`src/rtl/mem_port_arbiter.sv`:
```
// Shares one physical memory line port between the instruction-cache miss path
// and the data-cache miss/writeback path, round-robin, one transaction at a time.
module mem_port_arbiter #(
   parameter int LINE_WIDTH  = 256,
   parameter int ADDR_WIDTH  = 32,
   parameter int OFFSET_BITS = 5
) (
   input  logic                  clk,
   input  logic                  rst,
   input  logic                  i_read,
   input  logic [ADDR_WIDTH-1:0] i_address,
   output logic [LINE_WIDTH-1:0] i_rdata,
   output logic                  i_resp,
   input  logic                  d_read,
   input  logic                  d_write,
   input  logic [ADDR_WIDTH-1:0] d_address,
   input  logic [LINE_WIDTH-1:0] d_wdata,
   output logic [LINE_WIDTH-1:0] d_rdata,
   output logic                  d_resp,
   output logic                  pmem_read,
   output logic                  pmem_write,
   output logic [ADDR_WIDTH-1:0] pmem_address,
   output logic [LINE_WIDTH-1:0] pmem_wdata,
   input  logic [LINE_WIDTH-1:0] pmem_rdata,
   input  logic                  pmem_resp
);

   typedef enum logic [1:0] {IDLE, GRANT_I, GRANT_D, RESP} state_t;
   typedef enum logic {SIDE_I, SIDE_D} side_t;

   state_t                state;
   side_t                 rr_last;
   logic                  i_req;
   logic                  d_req;
   logic                  grant_i;
   logic                  grant_d;
   logic [ADDR_WIDTH-1:0] i_line_addr;
   logic [ADDR_WIDTH-1:0] d_line_addr;

   // On a tie the side that did not win last time is granted.
   always_comb begin
      i_req   = i_read;
      d_req   = d_read | d_write;
      grant_d = d_req && (!i_req || rr_last == SIDE_I);
      grant_i = i_req && !grant_d;
   end

   assign i_line_addr = {i_address[ADDR_WIDTH-1:OFFSET_BITS], {OFFSET_BITS{1'b0}}};
   assign d_line_addr = {d_address[ADDR_WIDTH-1:OFFSET_BITS], {OFFSET_BITS{1'b0}}};

   always_ff @(posedge clk or posedge rst) begin
      if (rst) begin
         // NOTE: the wide line registers are reset too because they drive ports that must read 0 out of reset.
         state        <= IDLE;
         rr_last      <= SIDE_I;
         pmem_read    <= 1'b0;
         pmem_write   <= 1'b0;
         pmem_address <= '0;
         pmem_wdata   <= '0;
         i_resp       <= 1'b0;
         d_resp       <= 1'b0;
         i_rdata      <= '0;
         d_rdata      <= '0;
      end else begin
         case (state)
            IDLE: begin
               if (grant_d) begin
                  assert (!d_read || !d_write)
                     else $warning("mem_port_arbiter: d_read and d_write both high, performing the write");
                  pmem_address <= d_line_addr;
                  pmem_wdata   <= d_wdata;
                  pmem_write   <= d_write;
                  pmem_read    <= !d_write;
                  rr_last      <= SIDE_D;
                  state        <= GRANT_D;
               end else if (grant_i) begin
                  pmem_address <= i_line_addr;
                  pmem_wdata   <= d_wdata;
                  pmem_write   <= 1'b0;
                  pmem_read    <= 1'b1;
                  rr_last      <= SIDE_I;
                  state        <= GRANT_I;
               end
            end
            GRANT_I, GRANT_D: begin
               // Strobe, address and write line stay frozen until memory answers.
               if (pmem_resp) begin
                  pmem_read  <= 1'b0;
                  pmem_write <= 1'b0;
                  if (state == GRANT_I) begin
                     i_resp <= 1'b1;
                     if (pmem_read) i_rdata <= pmem_rdata;
                  end else begin
                     d_resp <= 1'b1;
                     if (pmem_read) d_rdata <= pmem_rdata;
                  end
                  state <= RESP;
               end
            end
            RESP: begin
               // One dead cycle lets a requester drop its level before the next grant.
               i_resp <= 1'b0;
               d_resp <= 1'b0;
               state  <= IDLE;
            end
            default: state <= IDLE;
         endcase
      end
   end

endmodule

```
`config.mk`:
```
export PLATFORM = asap7
export DESIGN_NAME = mem_port_arbiter
export DESIGN_NICKNAME = d
export VERILOG_FILES = /design/src/rtl/mem_port_arbiter.sv
export SDC_FILE = /design/constraint.sdc
export NUM_CORES = 2
export LEC_CHECK = 0
export ABC_AREA = 1
export BUFFER_PORTS_ARGS = -buffer_cell BUFx4_ASAP7_75t_R
export CAP_MARGIN = 20
export CORE_AREA = 1 1 45.8 46
export CORNER = TC
export CTS_BUF_LIST = BUFx4_ASAP7_75t_R BUFx8_ASAP7_75t_R BUFx16f_ASAP7_75t_R
export DETAILED_ROUTE_END_ITERATION = 12
export DIE_AREA = 0 0 46.8 47
export PLACE_DENSITY = 0.61
export SYNTH_ARGS = -nofsm -noshare
export SYNTH_HDL_FRONTEND = slang
export SYNTH_SLANG_ARGS = --single-unit
```
`constraint.sdc`:
```
# times in ps, capacitances in fF
create_clock -name clk -period 2320 [get_ports clk]
set_clock_uncertainty 5 [all_clocks]
set_input_delay 232 -clock clk [delete_from_list [all_inputs] [get_ports clk]]
set_output_delay 232 -clock clk [all_outputs]
set_load 5 [all_outputs]
```
`asap7_excerpts/config.mk`:
```
# From asap7/config.mk (excerpt)
# The design's config.mk overrides what is set with ?=.
export DONT_USE_CELLS          = *x1p*_ASAP7* *xp*_ASAP7*
export DONT_USE_CELLS          += SDF* ICG*
export MIN_ROUTING_LAYER       ?= M2
export MIN_CLK_ROUTING_LAYER   ?= M4
export MAX_ROUTING_LAYER       ?= M7
```
`asap7_excerpts/tech.lef`:
```
# From asap7/lef/asap7_tech_1x_201209.lef (excerpt)
LAYER M2
  TYPE ROUTING ;
  DIRECTION HORIZONTAL ;
  WIDTH 0.018 ;
  PITCH 0.045 0.036 ;
END M2
LAYER M3
  TYPE ROUTING ;
  DIRECTION VERTICAL ;
  PITCH 0.036 ;
  WIDTH 0.018 ;
END M3
LAYER M4
  TYPE ROUTING ;
  DIRECTION HORIZONTAL ;
  PITCH 0.048 ;
  WIDTH 0.024 ;
END M4
LAYER M5
  TYPE ROUTING ;
  DIRECTION VERTICAL ;
  PITCH 0.048 ;
  WIDTH 0.024 ;
END M5
LAYER M6
  TYPE ROUTING ;
  DIRECTION HORIZONTAL ;
  PITCH 0.064 ;
  WIDTH 0.032 ;
END M6
LAYER M7
  TYPE ROUTING ;
  DIRECTION VERTICAL ;
  PITCH 0.064 ;
  WIDTH 0.032 ;
  TYPE ROUTING ;
  DIRECTION VERTICAL ;
END M7
# From asap7/lef/asap7sc7p5t_28_R_1x_220121a.lef (excerpt)
SITE asap7sc7p5t
  CLASS CORE ;
  SIZE 0.054 BY 0.270 ;
END asap7sc7p5t
```
`asap7_excerpts/setRC.tcl`:
```
# From asap7/setRC.tcl (excerpt)
# Resistance in kohm and capacitance in fF, per um of wire. Final timing uses extracted values instead.
set_layer_rc -layer M2 -resistance 4.62311E-02 -capacitance 1.84542E-01
set_layer_rc -layer M3 -resistance 3.63251E-02 -capacitance 1.53955E-01
set_layer_rc -layer M4 -resistance 2.03083E-02 -capacitance 1.89434E-01
set_layer_rc -layer M5 -resistance 1.93005E-02 -capacitance 1.71593E-01
set_layer_rc -layer M6 -resistance 1.18619E-02 -capacitance 1.76146E-01
set_layer_rc -layer M7 -resistance 1.25311E-02 -capacitance 1.47030E-01
set_wire_rc -signal -resistance 3.23151E-02 -capacitance 1.73323E-01
set_wire_rc -clock -resistance 5.13971E-02 -capacitance 1.44549E-01
```
`asap7_excerpts/cells.lib`:
```
/* Excerpt of the cell library that the flow read, with its values unchanged. Cells: for some kinds
   of gate, the type with the most instances after synthesis. It also covers part of the worst setup
   path after layout. Delay tables are given for some arcs of that path, cut to the rows and columns
   near its slews and loads. Of an arc's conditions, only those that set its delay on the path are
   kept. The other tables are samples, cut to their first index points. Units and nominal
   conditions, the same in each file, are given once. Everything else is left out. */
/* asap7/lib/NLDM/asap7sc7p5t_AO_RVT_TT_nldm_211120.lib.gz */
library (asap7sc7p5t_AO_RVT_TT_nldm_211120) {
  delay_model : table_lookup;
  capacitive_load_unit (1,ff);
  leakage_power_unit : "1pW";
  time_unit : "1ps";
  voltage_unit : "1V";
  input_threshold_pct_fall : 50;
  input_threshold_pct_rise : 50;
  nom_temperature : 25;
  nom_voltage : 0.7;
  output_threshold_pct_fall : 50;
  output_threshold_pct_rise : 50;
  slew_lower_threshold_pct_fall : 10;
  slew_lower_threshold_pct_rise : 10;
  slew_upper_threshold_pct_fall : 90;
  slew_upper_threshold_pct_rise : 90;
  operating_conditions (PVT_0P7V_25C) {
    process : 1;
    temperature : 25;
    voltage : 0.7;
  }
  lu_table_template (delay_template_7x7_x1) {
    variable_1 : input_net_transition;
    variable_2 : total_output_net_capacitance;
  }
  cell (AO21x1_ASAP7_75t_R) {
    area : 0.08748;
    pin (Y) {
      direction : output;
      function : "(A1 * A2) + (B)";
      max_capacitance : 46.08;
      timing () {
        related_pin : "B";
        timing_sense : positive_unate;
        timing_type : combinational;
        when : "(!A1 * A2)";
        cell_fall (delay_template_7x7_x1) {
          index_1 ("20, 40");
          index_2 ("0.72, 1.44");
          values ( \
            "24.6174, 27.6486", \
            "28.9417, 32.0751" \
          );
        }
      }
    }
    pin (A1) {
      direction : input;
      capacitance : 0.556025;
    }
    pin (A2) {
      direction : input;
      capacitance : 0.57002;
    }
    pin (B) {
      direction : input;
      capacitance : 0.570737;
    }
  }
}
/* asap7/lib/NLDM/asap7sc7p5t_INVBUF_RVT_TT_nldm_220122.lib.gz */
library (asap7sc7p5t_INVBUF_RVT_TT_nldm_211120) {
  lu_table_template (delay_template_7x7_x1) {
    variable_1 : input_net_transition;
    variable_2 : total_output_net_capacitance;
  }
  cell (BUFx3_ASAP7_75t_R) {
    area : 0.08748;
    pin (Y) {
      direction : output;
      function : "A";
      max_capacitance : 92.16;
      timing () {
        related_pin : "A";
        timing_sense : positive_unate;
        timing_type : combinational;
        cell_rise (delay_template_7x7_x1) {
          index_1 ("80, 160, 320");
          index_2 ("23.04, 46.08, 92.16");
          values ( \
            "62.842, 93.3083, 154.336", \
            "72.6131, 103.187, 164.469", \
            "85.4655, 115.86, 176.886" \
          );
        }
      }
    }
    pin (A) {
      direction : input;
      capacitance : 0.62959;
    }
  }
  cell (INVx1_ASAP7_75t_R) {
    area : 0.04374;
    leakage_power () {
      value : 51.1588;
    }
    pin (Y) {
      direction : output;
      function : "!A";
      max_capacitance : 46.08;
    }
    pin (A) {
      direction : input;
      capacitance : 0.619928;
    }
  }
  cell (INVx2_ASAP7_75t_R) {
    area : 0.05832;
    pin (Y) {
      direction : output;
      function : "!A";
      max_capacitance : 92.16;
      timing () {
        related_pin : "A";
        timing_sense : negative_unate;
        timing_type : combinational;
        cell_rise (delay_template_7x7_x1) {
          index_1 ("10, 20, 40");
          index_2 ("1.44, 2.88, 5.76, 11.52");
          values ( \
            "8.27935, 11.1874, 16.9408, 28.3718", \
            "11.0707, 14.8192, 20.7805, 32.1129", \
            "14.8689, 20.0835, 27.8112, 39.6002" \
          );
        }
      }
    }
    pin (A) {
      direction : input;
      capacitance : 1.19281;
    }
  }
}
/* asap7/lib/NLDM/asap7sc7p5t_SEQ_RVT_TT_nldm_220123.lib */
library (asap7sc7p5t_SEQ_RVT_TT_nldm_220123) {
  power_lut_template (passive_power_template_7x1) {
    variable_1 : input_transition_time;
  }
  cell (DFFASRHQNx1_ASAP7_75t_R) {
    area : 0.37908;
    leakage_power () {
      value : 288.555;
    }
    pin (QN) {
      direction : output;
      function : "IQN";
      max_capacitance : 46.08;
    }
    pin (CLK) {
      direction : input;
      capacitance : 0.462899;
      internal_power () {
        when : "(!D * !RESETN * !SETN * !QN)";
        rise_power (passive_power_template_7x1) {
          index_1 ("5, 10, 20");
          values ( \
            "0.267014, 0.264108, 0.259228" \
          );
        }
      }
    }
    pin (D) {
      direction : input;
      capacitance : 0.561679;
    }
    pin (RESETN) {
      direction : input;
      capacitance : 0.73979;
    }
    pin (SETN) {
      direction : input;
      capacitance : 1.07945;
    }
    ff (IQN,IQNN) {
      clear : "!SETN";
      clocked_on : "CLK";
      next_state : "!D";
      preset : "!RESETN";
    }
  }
}
/* asap7/lib/NLDM/asap7sc7p5t_SIMPLE_RVT_TT_nldm_211120.lib.gz */
library (asap7sc7p5t_SIMPLE_RVT_TT_nldm_211120) {
  lu_table_template (delay_template_7x7_x1) {
    variable_1 : input_net_transition;
    variable_2 : total_output_net_capacitance;
  }
  power_lut_template (power_template_7x7_x1) {
    variable_1 : input_transition_time;
    variable_2 : total_output_net_capacitance;
  }
  cell (NAND2x2_ASAP7_75t_R) {
    area : 0.1458;
    pin (Y) {
      direction : output;
      function : "(!A) + (!B)";
      max_capacitance : 92.16;
      timing () {
        related_pin : "A";
        timing_sense : negative_unate;
        timing_type : combinational;
        cell_rise (delay_template_7x7_x1) {
          index_1 ("10, 20, 40");
          index_2 ("11.52, 23.04, 46.08");
          values ( \
            "32.3737, 55.2773, 100.898", \
            "36.0475, 58.9927, 104.532", \
            "43.7188, 66.3631, 112.205" \
          );
        }
      }
    }
    pin (A) {
      direction : input;
      capacitance : 1.92205;
    }
    pin (B) {
      direction : input;
      capacitance : 2.03952;
    }
  }
  cell (NOR2x1_ASAP7_75t_R) {
    area : 0.08748;
    leakage_power () {
      value : 82.0628;
    }
    pin (Y) {
      direction : output;
      function : "(!A * !B)";
      max_capacitance : 46.08;
      timing () {
        related_pin : "B";
        timing_sense : negative_unate;
        timing_type : combinational;
        cell_fall (delay_template_7x7_x1) {
          index_1 ("20, 40, 80, 160, 320");
          index_2 ("0.72, 1.44, 2.88, 5.76");
          values ( \
            "11.6821, 14.8341, 19.867, 29.299", \
            "15.2783, 19.5744, 26.2043, 36.3938", \
            "20.1884, 25.9605, 35.1044, 48.7026", \
            "26.9752, 34.8514, 47.2917, 66.0905", \
            "36.3657, 47.0843, 63.6853, 89.4632" \
          );
        }
      }
      internal_power () {
        related_pin : "B";
        rise_power (power_template_7x7_x1) {
          index_1 ("5, 10, 20");
          index_2 ("0.72, 1.44, 2.88");
          values ( \
            "0.228081, 0.232551, 0.235763", \
            "0.22085, 0.227728, 0.229636", \
            "0.215885, 0.21955, 0.223622" \
          );
        }
      }
    }
    pin (A) {
      direction : input;
      capacitance : 1.00136;
    }
    pin (B) {
      direction : input;
      capacitance : 1.01718;
    }
  }
}
```
After elaboration in Yosys (flattened, before gate mapping)
Cells that the tools add are included.

cells by class
  multiplexer cells = 22
  bitwise gates (word level) = 3
  equality and inequality tests = 7
  reductions and logical operators = 18

operators with widths
  cell                number
  $mux 256            2
  $mux 32             2
  $mux 1              10
  $reduce_and 3->1    3
  $pmux 1 s2          4
  $reduce_and 4->1    2
  $mux 2              3
  $ne 2x2->1 const B  3
  $pmux 2 s3          1
  $reduce_bool 2->1   3
  $eq 2x2->1 const B  2
  $reduce_and 2->1    2
  $logic_not 1->1     3
  $ne 3x3->1 const B  1
  $eq 2x1->1 const B  1
  $logic_and 1x1->1   2
  $logic_not 2->1     1
  $not 1->1           2
  $reduce_or 2->1     1
  $logic_or 1x1->1    1
  $or 1x1->1          1

word-level totals
  register bits = 807
  input bits = 582

Longest topological paths before layout
  depth in word-level cells = 8
  mapped depth = 8

Worst setup path before layout
Ideal clock, no wire load.

  kind = input port to flip-flop
  from = input i_read
  to = register pmem_address[10]
  path slack = 1,898.0 ps
  arrival time = 392.6 ps
  stages = 7
  library setup time = 24.3 ps
  buffers on the path = 2
  cell sequence = INVx1 NOR2x1 NOR2x1 BUFx2 BUFx2 OAI21x1 OAI21x1

on the way
  longest elaborated chain between the ends = 7
  elaborated cells on any way between the ends = 8

ends and longest elaborated chain
  item                                RTL line  RTL
  start: declaration                  10        input logic i_read,
  $logic_not 1->1                     44        grant_d = d_req && (!i_req || rr_last == SIDE_I);
  $logic_or 1x1->1                    44
  $logic_and 1x1->1                   44
  $logic_not 1->1                     45        grant_i = i_req && !grant_d;
  $logic_and 1x1->1                   45
  $reduce_bool 2->1 (no source line)  --
  $reduce_and 2->1 (no source line)   --
  end signal: assignment              70        pmem_address <= d_line_addr;
  end signal: assignment              77        pmem_address <= i_line_addr;
  end: declaration                    22        output logic [ADDR_WIDTH-1:0] pmem_address,

Parallel ways exist; a longest one is shown, timed or not.
A chain may end at the register's enable or synchronous reset.

Worst setup path after layout
  from = input pmem_resp
  to = register d_rdata[0]

on the way
  longest elaborated chain between the ends = 1

ends and longest elaborated chain
  item                               RTL line  RTL
  start: declaration                 25        input logic pmem_resp
  $reduce_and 4->1 (no source line)  --
  end signal: assignment             95        if (pmem_read) d_rdata <= pmem_rdata;
  end: declaration                   18        output logic [LINE_WIDTH-1:0] d_rdata,

Every way passes these cells.

Cells and area after synthesis, for the excerpt's cell types
instances and area
  cell                           number  total area (µm²)
  INVx1                          1,062   46.452
  NOR2x1                         804     70.334
  DFFASRHQNx1                    802     304.022
  AO21x1                         771     67.447
  BUFx3                          30      2.624
  NAND2x2                        4       0.583
  INVx2                          4       0.233
  types not in the excerpt (13)  258     28.081
  total                          3,735   519.777

Cell delays on the worst setup path of the routed design
Loads are pin plus wire capacitance. Wire resistance can move a delay away from a plain table lookup.

launch
  kind = input port to flip-flop
  arrival at the input port = 232.0 ps

arcs
  cell     pins  transitions  wire delay to the input (ps)  input slew (ps)  load capacitance (fF)  arc delay (ps)  arrival at the output (ps)
  BUFx4    A->Y  fall->fall   0.2                           0.5              4.04                   26.1            258.3
  INVx2    A->Y  fall->rise   0.2                           15.3             4.49                   16.2            274.7
  NOR2x1   B->Y  rise->fall   0.3                           23.4             4.01                   24.6            299.6
  NAND2x2  A->Y  fall->rise   0.2                           36.0             32.68                  73.5            373.3
  BUFx3    A->Y  rise->rise   4.6                           168.2            45.51                  84.0            461.9
  BUFx3    A->Y  rise->rise   15.6                          163.8            48.80                  97.8            575.2
  BUFx3    A->Y  rise->rise   11.7                          166.7            69.38                  111.9           698.9
  BUFx3    A->Y  rise->rise   3.6                           236.5            53.56                  99.7            802.1
  NOR2x1   B->Y  rise->fall   36.7                          212.0            0.65                   29.2            868.0
  AO21x1   B->Y  fall->fall   0.0                           34.6             0.65                   27.5            895.5

end of the path
  arrival time = 895.6 ps
  data required time = 2,391.9 ps
  path slack = 1,496.3 ps

==> metrics <==
wire per inst 2.91 µm; Placed Area 691 µm²; deepest clock path buffer count 3; Clock transition at path regs 18 ps; min Tclk post-route 824 ps; DRT antenna net count 0; fin util 35.5%; largest net degree at the start of global routing 158; CP cell instances BUFx4 > INVx2 > NOR2x1 > NAND2x2 > BUFx3 > BUFx3 > BUFx3 > BUFx3 > NOR2x1 > AO21x1; total power 2.47 mW; failing checks max-slew violations; ratio of final minimum period to clock period 35.5%; maximum vdd ir drop 0.00106 V; Post-CTS Resized 0; Skew-Pair Late Insertion Delay 96 ps; Inserted Clock Buffers 47; Via density 6.24; Mapped Avg Cell Area 0.139 µm²; Post-CTS Hold Buffers 0; worst endpoint required time 2392 ps; synth top area cells DFFASRHQNx1, NOR2x1, AO21x1; HPWL after DPL 14900 µm; WL M4 3170 µm; cell with the most instances after synthesis INVx1; Setup Slack @ Placement 1379 ps; vias 39000; die area 2200 µm²; CTS tree done; CTS Root Cell BUFx16f; Leak 492 nW; Slew @ Worst Pin 366 ps; unrepaired setup endpoints after global routing no; Worst Setup Slack, final 1496 ps; HP Class flip-flop to flip-flop; final setup TNS 0 ps; Placeable Area 2010 µm²; share of layout cells above drive strength 1 25.7%; post-synth cell types 20; highest clock rate 1210 MHz; critical path type input port to flip-flop; # Post-CTS Setup Buffers 0; I/O Buffers 1370; most common library cells after synthesis INVx1, NOR2x1, DFFASRHQNx1; Iter 0 DRT Violations 1090; Starting Density 25.9%; CP dominant cell by count BUFx3; Post-synth ARST share 100%; top cell type's share of synthesized area 58.5%; worst-path fanout max 73; Synth warnings 1; worst hold margin 64.2 ps; register area share after synthesis 58.5%; Die Ht 47 µm; H-tree levels 2; routed wire length 18200 µm; Crit-path slowest cell BUFx3; outcome finished with violations; placed cell count 6173; gpl congestion 0.640; I/O Pins 1386; first-pass GRT wire length 25000 µm; clk sink count 802; Primary FF master, synth DFFASRHQNx1; global route total overflow 0; Max-Slew Margin vs Limit -14.3%; Finished Cell Area 711 µm²; Worst setup SP type input port; # nets final 6388; die width 46.8 µm; kind of end point of the critical path flip-flop; crit-path max cell delay 112 ps; WP data arrival 896 ps; max_cap viols 0; DRT M2 WL 5840 µm; Final Setup Violations 0; drc violations 0; Cells after Synth 3735; Final Max Tran Viols 53; pwr dens 3480 nW/µm²; number of core rows 166; cell taking the most area after synthesis DFFASRHQNx1; Total GRT Usage 9.69%; Filler Cells Inserted 9636; DR WL M3 7160 µm; post-route insts no fill 6261; ant diodes 0; Final Hold Vio Count 0; synthesized flop and latch total 802; Layout area overhead 36.9%; Synth Cell Area 520 µm²; vias in the first global route 35200; 1st-pass router iterations 4
==> kinds of logic after synthesis <==
logic type | count (synthesis) | share of synthesized area (%)
AO/OA/AOI/OAI | 834 | 14.4
flip-flops | 802 | 58.5
XOR/XNOR | 1 | 0.0309
buffers and inverters | 1252 | 12.8
other | 2 | 0.0168
AND/OR/NAND/NOR | 844 | 14.3
==> layout by cell type, fill, tap and decap left out <==
master and n:
BUFx16f 48, INVx5 4, NOR2x1 804, CKINVDCx11 1
TIELOx1 5, TIEHIx1 802, NAND2x1 33, CKINVDCx5p33 1
NAND2x2 4, OAI21x1 59, BUFx6f 9, BUFx10 2
XOR2x2 1, NAND3x1 2, INVx8 3, BUFx3 22
BUFx4 1373, BUFx8 9, INVx3 7, INVx2 10
AOI21x1 2, INVx1 1060, INVx6 2, OA21x2 2
DFFASRHQNx1 802, INVx4 5, AND2x2 1, AO21x1 771
CKINVDCx8 1
==> layout make-up <==
| cell class | count | area (µm²) | share of cell area (%) |
|---|---|---|---|
| sequential | 802 | 304 | 42.7 |
| multi-input combinational | 1679 | 149 | 21.0 |
| timing repair buffer | 1403 | 143 | 20.2 |
| inverter | 1066 | 46.8 | 6.58 |
| tie | 807 | 35.3 | 4.96 |
| clock buffer | 60 | 17.3 | 2.43 |
| tap | 416 | 12.1 | 1.71 |
| clock inverter | 28 | 3.19 | 0.449 |
==> worst max-delay path: cells and delay by family <==
family          cells  cell delay, ps
simple gates        3             127
compound gates      1              27
buf+inv             6             436
==> state kept, by name, indices dropped and copies added, names as in the netlist, 2 cells and up <==
signal and count:
pmem_wdata 256, state 2, pmem_address 27, d_rdata 256, i_rdata 256
==> routing by layer <==
metal	global-route usage (%)	vias up	share of wire, %
M2	18.8	21000	32
M5	6.15	2	11
M6	0.0754	4	0.082
M1	-	14200	-
M3	16.1	2912	39
M7	0	-	0
M4	7.75	941	17
==> path summary, 6_finish.rpt <==
| check | start | end | slack (ps) | cells after the start |
|---|---|---|---|---|
| min in group asynchronous | rst | d_rdata[40]$_DFFE_PP0P_ | 148 | 2 |
| hold / removal | d_rdata[121]$_DFFE_PP0P_ | d_rdata[121]$_DFFE_PP0P_ | 64 | 2 |
| max in group asynchronous | rst | i_rdata[172]$_DFFE_PP0P_ | 1624 | 5 |
| hold reg to reg | d_rdata[121]$_DFFE_PP0P_ | d_rdata[121]$_DFFE_PP0P_ | 64 | 2 |
| setup reg to reg | state[1]$_DFFE_PP0P_ | d_rdata[0]$_DFFE_PP0P_ | 1566 | 10 |
| setup / recovery | pmem_resp | d_rdata[0]$_DFFE_PP0P_ | 1496 | 10 |
==> power by group <==
part	internal (mW)	leakage [nW]	total (mW)	switching, mW
clock network	0.164	30.2	0.322	0.158
registers	0.700	135	0.791	0.0907
logic	0.559	326	1.36	0.801
total	1.42	492	2.47	1.05
(Power assumes the default switching activity.)
